==> src/rtl/sccb_master_pkg.sv <==
// Shared encodings for the SCCB master: bus codes, register map, symbol and FSM states.
package sccb_master_pkg;

    localparam int unsigned DATA_W = 8;
    localparam int unsigned CMD_W  = 3;
    localparam int unsigned RESP_W = 2;

    localparam logic [CMD_W-1:0] MCMD_IDLE = 3'b000;
    localparam logic [CMD_W-1:0] MCMD_WR   = 3'b001;
    localparam logic [CMD_W-1:0] MCMD_RD   = 3'b010;

    localparam logic [RESP_W-1:0] SRESP_NULL = 2'b00;
    localparam logic [RESP_W-1:0] SRESP_DVA  = 2'b01;
    localparam logic [RESP_W-1:0] SRESP_ERR  = 2'b11;

    localparam logic [DATA_W-1:0] REG_CTRL     = 8'h00;
    localparam logic [DATA_W-1:0] REG_DEV_ID   = 8'h01;
    localparam logic [DATA_W-1:0] REG_SUB_ADDR = 8'h02;
    localparam logic [DATA_W-1:0] REG_WDATA    = 8'h03;
    localparam logic [DATA_W-1:0] REG_RDATA    = 8'h04;
    localparam logic [DATA_W-1:0] REG_CLKDIV   = 8'h05;

    // One SCCB symbol, four quarters long
    typedef enum logic [2:0] {
        SYM_GAP   = 3'd0,
        SYM_START = 3'd1,
        SYM_STOP  = 3'd2,
        SYM_TX    = 3'd3,
        SYM_RX    = 3'd4
    } sym_t;

    typedef enum logic [2:0] {
        ST_IDLE  = 3'd0,
        ST_START = 3'd1,
        ST_BYTE  = 3'd2,
        ST_NINTH = 3'd3,
        ST_STOP  = 3'd4,
        ST_GAP   = 3'd5
    } state_t;

    // A divider of zero behaves like one
    function automatic logic [DATA_W-1:0] eff_div(input logic [DATA_W-1:0] div);
        return (div == '0) ? 8'd1 : div;
    endfunction

endpackage

==> src/rtl/sccb_master_bit_engine.sv <==
// Quarter-bit divider and symbol generator; accepts a new symbol on the cycle its predecessor finishes.
module sccb_bit_engine
    import sccb_master_pkg::*;
(
    input  logic       clk,
    input  logic       reset,
    input  logic [7:0] qdiv,
    input  logic       cmd_valid,
    input  logic [2:0] cmd_sym,
    input  logic       cmd_bit,
    output logic       done_c,
    output logic       rx_bit,
    output logic       sio_c,
    output logic       sio_d_o,
    output logic       sio_d_oe,
    input  logic       sio_d_i
);

    logic       active;
    logic [7:0] cnt;
    logic [1:0] q;
    logic [2:0] sym;
    logic       tx_bit;
    logic [7:0] div_eff;
    logic       tick;
    logic       c_n;
    logic       d_n;
    logic       oe_n;

    assign div_eff = eff_div(qdiv);
    assign tick    = (cnt == div_eff - 8'd1);
    assign done_c  = active && tick && (q == 2'd3);

    // Line levels for the current symbol and quarter
    always_comb begin
        c_n  = 1'b1;
        d_n  = 1'b1;
        oe_n = 1'b0;
        if (active) begin
            case (sym)
                SYM_START: begin
                    c_n  = (q <= 2'd1);
                    d_n  = (q == 2'd0);
                    oe_n = 1'b1;
                end
                SYM_STOP: begin
                    c_n  = (q != 2'd0);
                    d_n  = (q >= 2'd2);
                    oe_n = (q <= 2'd1);
                end
                SYM_TX: begin
                    c_n  = (q == 2'd1) || (q == 2'd2);
                    d_n  = tx_bit;
                    oe_n = 1'b1;
                end
                SYM_RX: begin
                    c_n  = (q == 2'd1) || (q == 2'd2);
                end
                default: ;
            endcase
        end
    end

    // Divider, quarter sequencing, read sampling and registered pad drive
    always_ff @(posedge clk) begin
        if (reset) begin
            active   <= 1'b0;
            cnt      <= '0;
            q        <= '0;
            sym      <= SYM_GAP;
            tx_bit   <= 1'b1;
            rx_bit   <= 1'b0;
            sio_c    <= 1'b1;
            sio_d_o  <= 1'b1;
            sio_d_oe <= 1'b0;
        end else begin
            if (!active || done_c) begin
                cnt    <= '0;
                q      <= '0;
                active <= cmd_valid;
                if (cmd_valid) begin
                    sym    <= cmd_sym;
                    tx_bit <= cmd_bit;
                end
            end else if (tick) begin
                cnt <= '0;
                q   <= q + 2'd1;
                if ((q == 2'd1) && (sym == SYM_RX)) begin
                    rx_bit <= sio_d_i;
                end
            end else begin
                cnt <= cnt + 8'd1;
            end
            sio_c    <= c_n;
            sio_d_o  <= d_n;
            sio_d_oe <= oe_n;
        end
    end

endmodule

==> src/rtl/sccb_master.sv <==
// SCCB register-access master: OCP-style register file plus byte sequencer driving the bit engine.
module sccb_master
    import sccb_master_pkg::*;
#(
    parameter int unsigned QDIV_DEFAULT  = 120,
    parameter logic [7:0]  DEVID_DEFAULT = 8'h42
) (
    input  logic       clk,
    input  logic       reset,
    input  logic [2:0] sccb_MCmd,
    input  logic [7:0] sccb_MAddr,
    input  logic [7:0] sccb_MData,
    output logic       sccb_SCmdAccept,
    output logic [7:0] sccb_SData,
    output logic [1:0] sccb_SResp,
    output logic       sio_c,
    output logic       sio_d_o,
    output logic       sio_d_oe,
    input  logic       sio_d_i,
    output logic       busy
);

    state_t     state, state_n;
    logic [7:0] dev_id, sub_addr, wdata, rdata, clkdiv, shreg, rd_mux;
    logic       nack;
    logic [2:0] bit_cnt, bit_cnt_n;
    logic [1:0] byte_idx, byte_idx_n;
    logic       second, second_n, is_read, is_read_n;
    logic       addr_ok_c, wr_ok_c, start_wr_c, start_rd_c;
    logic       eng_valid_c, eng_bit_c, eng_done_c, eng_rx;
    logic [2:0] eng_sym_c;
    logic       issue_bit_c, set_nack_c, clr_nack_c, shift_en_c, rdata_load_c;
    logic       rx_byte_c, last_byte_c;
    logic [7:0] sel_byte_c;

    assign sccb_SCmdAccept = (sccb_MCmd != MCMD_IDLE);

    // Command decode: which writes take effect and which start a transaction
    always_comb begin
        addr_ok_c  = (sccb_MAddr <= REG_CLKDIV);
        wr_ok_c    = (sccb_MCmd == MCMD_WR) && addr_ok_c && (sccb_MAddr != REG_RDATA) && !busy
                     && !((sccb_MAddr == REG_CTRL) && (sccb_MData[1:0] == 2'b11));
        start_wr_c = wr_ok_c && (sccb_MAddr == REG_CTRL) && (sccb_MData[1:0] == 2'b01);
        start_rd_c = wr_ok_c && (sccb_MAddr == REG_CTRL) && (sccb_MData[1:0] == 2'b10);
    end

    // Read-data mux
    always_comb begin
        rd_mux = '0;
        case (sccb_MAddr)
            REG_CTRL:     rd_mux = {6'b0, nack, busy};
            REG_DEV_ID:   rd_mux = dev_id;
            REG_SUB_ADDR: rd_mux = sub_addr;
            REG_WDATA:    rd_mux = wdata;
            REG_RDATA:    rd_mux = rdata;
            REG_CLKDIV:   rd_mux = clkdiv;
            default:      rd_mux = '0;
        endcase
    end

    // One-cycle registered response to every accepted command
    always_ff @(posedge clk) begin
        if (reset) begin
            sccb_SResp <= SRESP_NULL;
            sccb_SData <= '0;
        end else begin
            sccb_SResp <= SRESP_NULL;
            sccb_SData <= '0;
            if (sccb_MCmd == MCMD_RD) begin
                sccb_SResp <= addr_ok_c ? SRESP_DVA : SRESP_ERR;
                sccb_SData <= addr_ok_c ? rd_mux : 8'h00;
            end else if (sccb_MCmd == MCMD_WR) begin
                sccb_SResp <= wr_ok_c ? SRESP_DVA : SRESP_ERR;
            end else if (sccb_MCmd != MCMD_IDLE) begin
                sccb_SResp <= SRESP_ERR;
            end
        end
    end

    // Configuration registers
    always_ff @(posedge clk) begin
        if (reset) begin
            dev_id   <= DEVID_DEFAULT;
            sub_addr <= '0;
            wdata    <= '0;
            clkdiv   <= 8'(QDIV_DEFAULT);
        end else if (wr_ok_c) begin
            case (sccb_MAddr)
                REG_DEV_ID:   dev_id   <= sccb_MData;
                REG_SUB_ADDR: sub_addr <= sccb_MData;
                REG_WDATA:    wdata    <= sccb_MData;
                REG_CLKDIV:   clkdiv   <= sccb_MData;
                default: ;
            endcase
        end
    end

    // Sequencer next state and the symbol handed to the engine
    always_comb begin
        state_n      = state;
        bit_cnt_n    = bit_cnt;
        byte_idx_n   = byte_idx;
        second_n     = second;
        is_read_n    = is_read;
        eng_valid_c  = 1'b0;
        eng_sym_c    = SYM_GAP;
        eng_bit_c    = 1'b1;
        issue_bit_c  = 1'b0;
        set_nack_c   = 1'b0;
        clr_nack_c   = 1'b0;
        shift_en_c   = 1'b0;
        rdata_load_c = 1'b0;
        rx_byte_c    = second && (byte_idx == 2'd1);
        last_byte_c  = (second || is_read) ? (byte_idx == 2'd1) : (byte_idx == 2'd2);

        case (state)
            ST_IDLE: begin
                if (start_wr_c || start_rd_c) begin
                    state_n     = ST_START;
                    second_n    = 1'b0;
                    is_read_n   = start_rd_c;
                    byte_idx_n  = '0;
                    clr_nack_c  = 1'b1;
                    eng_valid_c = 1'b1;
                    eng_sym_c   = SYM_START;
                end
            end
            ST_START: begin
                if (eng_done_c) begin
                    state_n     = ST_BYTE;
                    byte_idx_n  = '0;
                    bit_cnt_n   = '0;
                    issue_bit_c = 1'b1;
                end
            end
            ST_BYTE: begin
                if (eng_done_c) begin
                    shift_en_c = rx_byte_c;
                    if (bit_cnt == 3'd7) begin
                        state_n      = ST_NINTH;
                        eng_valid_c  = 1'b1;
                        rdata_load_c = rx_byte_c;
                        eng_sym_c    = rx_byte_c ? SYM_TX : SYM_RX;
                    end else begin
                        bit_cnt_n   = bit_cnt + 3'd1;
                        issue_bit_c = 1'b1;
                    end
                end
            end
            ST_NINTH: begin
                if (eng_done_c) begin
                    set_nack_c = !rx_byte_c && eng_rx;
                    if (last_byte_c) begin
                        state_n     = ST_STOP;
                        eng_valid_c = 1'b1;
                        eng_sym_c   = SYM_STOP;
                    end else begin
                        state_n     = ST_BYTE;
                        byte_idx_n  = byte_idx + 2'd1;
                        bit_cnt_n   = '0;
                        issue_bit_c = 1'b1;
                    end
                end
            end
            ST_STOP: begin
                if (eng_done_c) begin
                    if (is_read && !second) begin
                        state_n     = ST_GAP;
                        second_n    = 1'b1;
                        eng_valid_c = 1'b1;
                        eng_sym_c   = SYM_GAP;
                    end else begin
                        state_n = ST_IDLE;
                    end
                end
            end
            ST_GAP: begin
                if (eng_done_c) begin
                    state_n     = ST_START;
                    eng_valid_c = 1'b1;
                    eng_sym_c   = SYM_START;
                end
            end
            default: state_n = ST_IDLE;
        endcase

        // Byte on the wire for the bit about to be issued
        if (second_n)
            sel_byte_c = dev_id | 8'h01;
        else if (byte_idx_n == 2'd0)
            sel_byte_c = dev_id & 8'hFE;
        else if (byte_idx_n == 2'd1)
            sel_byte_c = sub_addr;
        else
            sel_byte_c = wdata;

        if (issue_bit_c) begin
            eng_valid_c = 1'b1;
            eng_sym_c   = (second_n && (byte_idx_n == 2'd1)) ? SYM_RX : SYM_TX;
            eng_bit_c   = sel_byte_c[3'd7 - bit_cnt_n];
        end
    end

    // Sequencer state, status and received data
    always_ff @(posedge clk) begin
        if (reset) begin
            state    <= ST_IDLE;
            bit_cnt  <= '0;
            byte_idx <= '0;
            second   <= 1'b0;
            is_read  <= 1'b0;
            busy     <= 1'b0;
            nack     <= 1'b0;
            shreg    <= '0;
            rdata    <= '0;
        end else begin
            state    <= state_n;
            bit_cnt  <= bit_cnt_n;
            byte_idx <= byte_idx_n;
            second   <= second_n;
            is_read  <= is_read_n;
            busy     <= (state_n != ST_IDLE);
            if (clr_nack_c)
                nack <= 1'b0;
            else if (set_nack_c)
                nack <= 1'b1;
            if (shift_en_c)
                shreg <= {shreg[6:0], eng_rx};
            if (rdata_load_c)
                rdata <= {shreg[6:0], eng_rx};
        end
    end

    sccb_bit_engine u_engine (
        .clk       (clk),
        .reset     (reset),
        .qdiv      (clkdiv),
        .cmd_valid (eng_valid_c),
        .cmd_sym   (eng_sym_c),
        .cmd_bit   (eng_bit_c),
        .done_c    (eng_done_c),
        .rx_bit    (eng_rx),
        .sio_c     (sio_c),
        .sio_d_o   (sio_d_o),
        .sio_d_oe  (sio_d_oe),
        .sio_d_i   (sio_d_i)
    );

endmodule

==> config.mk <==
export PLATFORM = asap7
export DESIGN_NAME = sccb_master
export DESIGN_NICKNAME = d
export VERILOG_FILES = /design/src/rtl/sccb_master_pkg.sv /design/src/rtl/sccb_master_bit_engine.sv /design/src/rtl/sccb_master.sv
export SDC_FILE = /design/constraint.sdc
export NUM_CORES = 1
export LEC_CHECK = 0
export BUFFER_PORTS_ARGS = -buffer_cell BUFx2_ASAP7_75t_R
export CORE_MARGIN = 1
export CORE_UTILIZATION = 52
export CORNER = TC
export DETAILED_ROUTE_END_ITERATION = 10
export PLACE_DENSITY = 0.79
export SKIP_LAST_GASP = 1
export SLEW_MARGIN = 30
export SYNTH_ARGS = -nofsm -noshare
export SYNTH_HDL_FRONTEND = slang
export SYNTH_SLANG_ARGS = --single-unit
==> constraint.sdc <==
# times in ps, capacitances in fF
create_clock -name clk -period 421 [get_ports clk]
set_input_delay 84.2 -clock clk [delete_from_list [all_inputs] [get_ports clk]]
set_output_delay 84.2 -clock clk [all_outputs]
set_load 3 [all_outputs]
# --- Word level (Yosys, flattened, before mapping) ---
# Index checks and enable logic that the tools add are counted.
word_totals:
  out_inout_bits: 15
  register_bits: 88
  word_cells: 187
  input_bits: 22
op_classes:
  n_mux: 75
  addsub: 6
  n_bitwise: 4
  reduce_logical: 46
  eq_ne: 28
  magnitude_cmp: 4
op_table:
  columns: ["op", "count"]
  rows:
  - ["2-to-1 mux 3 bit", 19]
  - ["one-hot mux 8 bit (6 select lines)", 1]
  - ["2-to-1 mux 8 bit", 4]
  - ["2-to-1 mux 1 bit", 29]
  - ["2-to-1 mux 2 bit", 11]
  - ["one-hot mux 3 bit (6 select lines)", 1]
  - ["== test 8 x 2 -> 1 bit (second input constant)", 2]
  - ["== test 8 x 3 -> 1 bit (second input constant)", 2]
  - ["zero test 8 bit", 2]
  - ["== test 3 x 2 -> 1 bit (second input constant)", 5]
  - ["logical AND 1 bit", 15]
  - ["== test 3 bit (second input constant)", 4]
  - ["one-hot mux 3 bit (4 select lines)", 1]
  - ["AND reduction 2 bit", 6]
  - ["== test 2 bit (second input constant)", 5]
  - ["OR reduction 2 bit", 5]
  - ["== test 3 x 1 -> 1 bit (second input constant)", 3]
  - ["one-hot mux 1 bit (3 select lines)", 3]
  - ["one-hot mux 3 bit (3 select lines)", 1]
  - ["adder 8 x 1 -> 8 bit (second input constant)", 1]
  - ["== test 2 x 1 -> 1 bit (second input constant)", 4]
  - ["== test 8 x 1 -> 1 bit (second input constant)", 1]
  - ["== test 8 bit", 1]
  - ["<= comparator 8 x 3 -> 1 bit (second input constant)", 1]
  - ["21 further kinds", 36]

# --- Depth between registers and ports, before layout ---
# Gate-level depths: netlist of run 1.
depth:
  depth_word: 17
  mapped_depth: 14

# --- By module ---
# Synthesis of run 1 repeated with hierarchy kept, for this count alone.
unflattened:
  cells_unflattened: 628
  area_unflattened_um2: 76.837
modules_own_cells:
  columns: ["mod", "seq_area_each_um2", "area_per_inst_um2", "cells_each", "n_inst"]
  rows:
  - ["sccb_master", 20.120, 57.081, 469, 1]
  - ["sccb_bit_engine", 5.540, 19.756, 159, 1]

# --- Least setup slack after synthesis of run 1 ---
# Ideal clock, no wire load.
synth_path:
  path_kind: "register to register"
  startpoint: "register clkdiv[4]"
  endpoint: "register u_engine.tx_bit"
  t_required_ps: 400.9
  path_stages_with_launch: 14
  synth_period_minus_slack_ps: 466.7
  t_arrival_ps: 446.5
  setup_time_ps: 20.1
  setup_slack_ps: -45.7
  cell_sequence: "DFFHQNx1 AND4x2 NOR3x2 XNOR2x2 AND2x2 AND5x2 AND3x4 BUFx12f AOI22x1 OA211x2 OR4x1 OR3x1 AND5x1 NOR2x2"
synth_via:
  elab_chain_len: 15
synth_rtl:
  columns: ["item", "line", "text"]
  rows:
  - ["start: declaration", "sccb_master.sv:24", "logic [7:0] dev_id, sub_addr, wdata, rdata, clkdiv, shreg, rd_mux;"]
  - ["start signal: assignment", "sccb_master.sv:86", "clkdiv <= 8'(QDIV_DEFAULT);"]
  - ["start signal: assignment", "sccb_master.sv:92", "REG_CLKDIV: clkdiv <= sccb_MData;"]
  - ["zero test 8 bit", "sccb_master_pkg.sv:43", "return (div == '0) ? 8'd1 : div;"]
  - ["2-to-1 mux 8 bit *", "sccb_master_pkg.sv:43", null]
  - ["subtractor 8 x 1 -> 8 bit *", "sccb_master_bit_engine.sv:31", "assign tick = (cnt == div_eff - 8'd1);"]
  - ["== test 8 bit *", "sccb_master_bit_engine.sv:31", null]
  - ["logical AND 1 bit * (2 in a row)", "sccb_master_bit_engine.sv:32", "assign done_c = active && tick && (q == 2'd3);"]
  - ["2-to-1 mux 2 bit (on tied branches)", "sccb_master.sv:151, sccb_master.sv:129", null]
  - ["one-hot mux 2 bit (3 select lines)", "sccb_master.sv:116", "case (state)"]
  - ["== test 2 x 1 -> 1 bit", "sccb_master.sv:192", "else if (byte_idx_n == 2'd1)"]
  - ["2-to-1 mux 8 bit", "sccb_master.sv:192", null]
  - ["2-to-1 mux 8 bit", "sccb_master.sv:190", "else if (byte_idx_n == 2'd0)"]
  - ["2-to-1 mux 8 bit", "sccb_master.sv:188", "if (second_n)"]
  - ["binary-select mux 1 bit (select 3 bit)", "sccb_master.sv:200", "eng_bit_c = sel_byte_c[3'd7 - bit_cnt_n];"]
  - ["2-to-1 mux 1 bit (not written as such)", "sccb_master.sv:200", null]
  - ["2-to-1 mux 1 bit", "sccb_master.sv:197", "if (issue_bit_c) begin"]
  - ["end signal: assignment", "sccb_master_bit_engine.sv:83", "tx_bit <= cmd_bit;"]
  - ["end: declaration", "sccb_master_bit_engine.sv:23", "logic tx_bit;"]
# Mark *: on every way between the ends. The rest lies on a longest branch, timed or not. The select of a mux whose other input is x is not followed.
# A chain may end at the register's enable or synchronous reset.

# --- Final worst setup path of run 1 ---
layout_path:
  startpoint: "register clkdiv[3]"
  endpoint: "register u_engine.tx_bit"
# The elaborated chain is that of the path after synthesis.

==> impl_metrics.yaml, run 1 <==
clock_tree:
  cts_root_buf: "BUFx4"
  clockBufferDepth: 2
  numClockSinks: 88
  numCtsBuffers: 9
  hold_buffers: 0
  cts_tree: "built"
  clock_latency_ps: 66
  clk_pin_slew_ps: 28
  htreeDepth: 3
synthesis:
  synthCells: 592
  synth.avg_cell_area_um2: 0.125
  ys_types: 42
  synth_ff_type: "DFFHQNx1"
  synth_top_area_cell: "DFFHQNx1"
  synth_area_leaders: "DFFHQNx1 35%, NAND2x1 10%, OA211x2 7.1%"
  yosysTopAreaCellShare_pct: 34.7
  async_reset_ff_share_pct: 0
  ys.warnings.count: 1
  ys_ff_latch: 88
  synth_area_um2: 73.9
  synth_fp_nets: 614
  synth_most_common_cell: "DFFHQNx1"
  seq_area_frac_synth_pct: 34.7
  synth_commonest_cells: "88 x DFFHQNx1, 85 x NAND2x1, 63 x INVx1"
worst_setup_path:
  cp_max_fo: 6
  reg2reg_depth: 12
  crit_path_end: "u_engine.tx_bit$_SDFFE_PP1P_"
  r2r_slack_ps: -40
  r2r-start: "clkdiv[3]$_SDFFE_PP1P_"
  critPathKind: "reg -> reg"
  crit_start: "clkdiv[3]$_SDFFE_PP1P_"
  cp.arrival_ps: 514
  start_kind: "flip-flop"
  cp.required_ps: 475
  worst_setup_path_end_kind: "flip-flop"
  timing.rr.end: "u_engine.tx_bit$_SDFFE_PP1P_"
placed_design:
  gp_congestion: 0.580
  place_hpwl_um: 1220
  port_buffers: 36
  place_inst: 754
route:
  final_antenna_net_count: 0
  drt_pass1_iterations: 4
  viasPerCell: 7.29
  drcViolationCount: 0
  totalWireLength_um: 1560
  wl_per_cell_um: 2.01
  first_iter_violations: 115
  vias: 5661
grt:
  grt_pass1_vias: 5273
  grt_max_degree: 30
  m3_usage_pct: 20.7
  m4_usage_pct: 3.43
  track_usage_pct: 9.93
  grt.busiest_layer: "M2"
  grt_overflow: 0
  use_m2_pct: 21.8
  grt_pass1_wl_um: 2480
worst_hold_path:
  hold_class: "in -> reg"
  worstHoldPathCells: 2
power_and_ir_drop:
  p_comb_share_pct: 3.9
  peakVddDrop_mv: 1.79
  p_sw_share_pct: 21.9
  powerDensity_mw_per_mm2: 5200
  p_int_mw: 0.349
  clkPwrFrac_pct: 41.2
  p_seq_share_pct: 54.9
  power.leakage_nw: 92.4
  switchingPower_mw: 0.0978
final_layout:
  fin_nets: 708
  fill_cells: 673
  regArea_um2: 25.7
  multi_input_comb_area_um2: 43.2
  insertedDiodeCount: 0
  final_util_pct: 62.3
  syn_to_final_growth_pct: 16.4
  drive_gt1_share_pct: 39.8
  stdcell_count: 777
sta:
  fin_ws_ps: -39.7
  max_slew_margin_pct: 66.2
  min_period_ps: 461
  setup_violations: 5
  worst_slew_pin_slew_ps: 108
  max_freq_mhz: 2170
  rsz0062_at_grt: "yes"
  post-route-period-util_pct: 109
  slew_violations: 0
  fin_skew_ps: 4.82
  hold_viol: 0
die:
  placementRows: 43
  die_w_um: 13.9
  dieHeight_um: 13.9
  start_util_pct: 53.6
  die-area_um2: 194
  io-pin-count: 37
  core_um2: 138
flow_run:
  max_cap_viol_count: 0
run_status:
  outcome: "finished with violations"
  violations: "setup timing"
timing repair:
action | in CTS | in global routing
resized for setup | 6 | 1
setup buffers | 6 | 2
pin swaps | 14 | 4
endpoints found under the setup margin | 4 | 5
layer usage:
metal  vias up  share of wire [%]  routed length, µm
M7           -                  0                  0
M6           0                  0                  0
M5           0                2.1                 33
M4          39                 10                162
M3         323                 50                788
M2        3041                 37                577
M1        2258                  -                  -
state kept, by name (all words and copies together), names as in the netlist, 2 cells and up:
register      count
clkdiv            8
dev_id            8
rdata             8
sccb_SData        8
sub_addr          8
u_engine.cnt      8
wdata             8
shreg             7
bit_cnt           3
state             3
u_engine.sym      3
byte_idx          2
sccb_SResp        2
u_engine.q        2
cell usage in the layout, fill, tap and decap left out, types with 3 or more instances in the layout:
| master | count |
|---|---|
| XOR2x2 | 7 |
| BUFx4 | 9 |
| AO21x1 | 23 |
| OR4x1 | 14 |
| AND2x2 | 20 |
| AOI22x1 | 3 |
| XNOR2x2 | 6 |
| AND5x1 | 3 |
| OA21x2 | 28 |
| OA211x2 | 45 |
| NAND2x1 | 84 |
| AO32x1 | 7 |
| DFFHQNx1 | 88 |
| AND3x1 | 24 |
| INVx1 | 63 |
| NOR2x1 | 18 |
| OR2x2 | 19 |
| OAI21x1 | 8 |
| AOI21x1 | 16 |
| OAI22x1 | 9 |
| AND4x1 | 13 |
| BUFx2 | 38 |
| AO22x1 | 5 |
| BUFx3 | 77 |
| OR3x1 | 29 |
stage by stage:
step | worst slack [ps] | setup TNS, ps | cell area [µm²] | power (mW) | hold slack [ps]
finish | -39.7 | -129 | 86.0 | 0.447 | 45.8
global route | -46.4 | -179 | 86.0 | 0.455 | 41.3
CTS | -36.8 | -110 | 85.8 | 0.448 | 44.2
detailed placement | -48.7 | -107 | 82.9 | 0.274 | 54.2
global placement | -41.5 | -87.6 | 82.9 | 0.273 | 53.7
floorplan | -39.8 | -89.6 | 74.1 | 0.265 | 51.4
power groups by stage:
stage / clock network [mW] / logic (mW) / registers, mW
3_3_place_gp: 0 / 0.0169 / 0.257
6_report: 0.184 / 0.0173 / 0.246
4_1_cts: 0.185 / 0.0172 / 0.246
3_5_place_dp: 0 / 0.0172 / 0.257
2_1_floorplan: 0 / 0.00828 / 0.257
5_1_grt: 0.192 / 0.0181 / 0.246
cells by family after synthesis:
group | Yosys count | synth area share [%]
compound gates | 156 | 24.7
xor+xnor | 13 | 2.82
fa+ha+maj | 1 | 0.178
buf+inv | 95 | 7.38
flops | 88 | 34.7
simple gates | 239 | 30.2
cell type report:
| class | count | share of cell area, % |
|---|---|---|
| timing repair buffer | 115 | 11.2 |
| inverter | 63 | 3.20 |
| clock buffer | 14 | 2.39 |
| sequential | 88 | 29.8 |
| multi-input combinational | 409 | 50.2 |
| tap | 86 | 2.92 |
| clock inverter | 2 | 0.203 |
worst min path at each step:
stage	from	endpoint	slack, ps
6_report	sio_d_i	u_engine.rx_bit$_SDFFE_PP0P_	46
3_3_place_gp	shreg[5]$_SDFFE_PP0P_	rdata[6]$_SDFFE_PP0P_	54
4_1_cts	sio_d_i	u_engine.rx_bit$_SDFFE_PP0P_	44
5_1_grt	sio_d_i	u_engine.rx_bit$_SDFFE_PP0P_	41
3_5_place_dp	shreg[1]$_SDFFE_PP0P_	rdata[2]$_SDFFE_PP0P_	54
2_1_floorplan	shreg[1]$_SDFFE_PP0P_	rdata[2]$_SDFFE_PP0P_	51
worst max-delay path: stages, from the launching register on:
cell	delay (ps)
DFFHQNx1	72
AND4x1	39
AND4x1	34
XNOR2x2	29
NAND2x1	13
OR4x1	44
OR4x1	48
AO22x1	44
OR4x1	40
AND2x2	22
AO211x2	23
AND5x1	28
NOR2x2	11
Power figures use the tool's default switching activity.
==> inputs of run 2 (changes only) <==
--- a/config.mk
+++ b/config.mk
@@ -6,11 +6,11 @@
 export NUM_CORES = 1
 export LEC_CHECK = 0
 export BUFFER_PORTS_ARGS = -buffer_cell BUFx2_ASAP7_75t_R
-export CORE_MARGIN = 1
+export CORE_MARGIN = 3
 export CORE_UTILIZATION = 52
 export CORNER = TC
 export DETAILED_ROUTE_END_ITERATION = 10
-export PLACE_DENSITY = 0.79
+export PLACE_DENSITY_LB_ADDON = 0.1
 export SKIP_LAST_GASP = 1
 export SLEW_MARGIN = 30
 export SYNTH_ARGS = -nofsm -noshare
==> run 2 against run 1 <==
Largest cell class unchanged. The run still ends with setup timing unresolved. Clock-buffer cell count fell by 2. Flip-flop and latch count did not move. Worst hold slack improved by 1.0 ps. Clock skew fell by 0.36 ps. Maximum frequency rose by 1.1%. First-iteration DRC count rose by 41%. Final cell count rose by 1.7%. Critical path depth rose by 1.
==> impl_metrics.yaml, run 2 (synthesis results as in run 1) <==
run_status:
  outcome: "finished with violations"
  violations: "setup timing"
die:
  io-pin-count: 37
  start_util_pct: 53.6
  die_w_um: 17.9
  placementRows: 43
  core_um2: 138
  die-area_um2: 321
  dieHeight_um: 17.9
grt:
  grt_pass1_vias: 5390
  grt_pass1_wl_um: 2660
  track_usage_pct: 6.40
  grt_max_degree: 27
  grt_overflow: 0
clock_tree:
  numCtsBuffers: 9
  clock_latency_ps: 67
  cts_tree: "built"
  cts_root_buf: "BUFx4"
  clk_pin_slew_ps: 29
  htreeDepth: 3
  clockBufferDepth: 2
  hold_buffers: 0
  numClockSinks: 88
power_and_ir_drop:
  power.leakage_nw: 96.0
  finalPower_mw: 0.460
  powerDensity_mw_per_mm2: 5230
  peakVddDrop_mv: 2.94
placed_design:
  place_inst: 763
  place_hpwl_um: 1330
  gp_congestion: 0.564
  port_buffers: 36
route:
  drt_pass1_iterations: 4
  wl_m3_um: 849
  vias: 5792
  dr_wl_m4_um: 132
  wl_m2_um: 616
  viasPerCell: 7.33
  drcViolationCount: 0
  first_iter_violations: 162
  final_antenna_net_count: 0
  totalWireLength_um: 1690
  wl_per_cell_um: 2.14
sta:
  max_slew_margin_pct: 53.2
  fin_ws_ps: -34.6
  slew_violations: 0
  setup_violations: 5
  post-route-period-util_pct: 108
  worst_slew_pin_slew_ps: 150
  min_period_ps: 456
  hold_ws_ps: 46.8
  max_freq_mhz: 2200
  hold_viol: 0
  rsz0062_at_grt: "yes"
  fin_skew_ps: 4.46
final_layout:
  layout_common_cells: "88 x DFFHQNx1, 87 x BUFx3, 84 x NAND2x1"
  stdcell_count: 790
  final_common_cell: "DFFHQNx1"
  final_util_pct: 63.8
  syn_to_final_growth_pct: 19.1
  drive_gt1_share_pct: 41.2
  insertedDiodeCount: 0
  fin_nets: 721
worst_setup_path:
  critPathKind: "reg -> reg"
  crit_slowest_cell: "DFFHQNx1"
  start_kind: "flip-flop"
  cp_max_fo: 5
  worst_setup_path_end_kind: "flip-flop"
  cp.arrival_ps: 512
  path_cells: "AND4x2, NOR3x2, XNOR2x2, NAND2x1, OR4x1, OR4x1, AOI22x1, BUFx3, NAND2x1, OA21x2, OR4x1, AND5x2, NOR2x2"
  critPathMostFrequentCell: "OR4x1"
  slowest_delay_ps: 69
  cp.required_ps: 477
flow_run:
  max_cap_viol_count: 0
worst_hold_path:
  hold_class: "in -> reg"
## run 2: final timing paths
check,startpoint,to,slack (ps),depth (start not counted)
hold reg to reg,shreg[5]$_SDFFE_PP0P_,rdata[6]$_SDFFE_PP0P_,52,1
hold / removal,sio_d_i,u_engine.rx_bit$_SDFFE_PP0P_,47,2
setup reg to reg,clkdiv[5]$_SDFFE_PP1P_,u_engine.tx_bit$_SDFFE_PP1P_,-35,13
setup / recovery,clkdiv[5]$_SDFFE_PP1P_,u_engine.tx_bit$_SDFFE_PP1P_,-35,13
## run 2: power by group
| part | internal, mW | leakage, nW | switching [mW] |
|---|---|---|---|
| sequential | 0.245 | 19.2 | 0.000104 |
| combinational | 0.00711 | 73.5 | 0.0109 |
| clock | 0.102 | 3.33 | 0.0950 |
## run 2: metal layers
layer | up-vias | share of wire (%) | track usage, %
M7 | - | 0 | 0
M6 | 0 | 0 | 0
M5 | 0 | 5.3 | 2.82
M4 | 81 | 7.8 | 1.48
M3 | 296 | 50 | 13.4
M2 | 3131 | 37 | 13.2
M1 | 2284 | - | -
## run 2: critical path: cells and delay by family, from the launching register on
family,cells,cell delay (ps)
buf+inv,1,28
simple gates,9,263
xor+xnor,1,36
flops,1,69
compound gates,2,45
## run 2: final cells by class
class,instances,area [µm²]
Multi-Input combinational cell,409,43.3
Tap cell,86,2.51
Inverter,63,2.76
Sequential cell,88,25.7
Clock buffer,12,2.00
Timing Repair Buffer,128,11.0
Clock inverter,4,0.831
Fill cell,744,49.9
## run 2: metrics by stage
step | TNS [ps] | instance area [µm²] | setup WS (ps)
after floorplan | -89.6 | 74.1 | -39.8
after global placement | -139 | 83.9 | -44.1
after detailed placement | -159 | 83.9 | -51.8
after CTS | -111 | 87.8 | -33.3
after global routing | -196 | 88.0 | -49.6
final | -123 | 88.0 | -34.6
## run 2: timing repair
action | 4_1_cts | 5_1_grt
setup buffers | 8 | 2
gates resized for setup | 6 | 1
pin swaps | 23 | 0
endpoints found under the setup margin | 4 | 13
gates cloned | 1 | 0
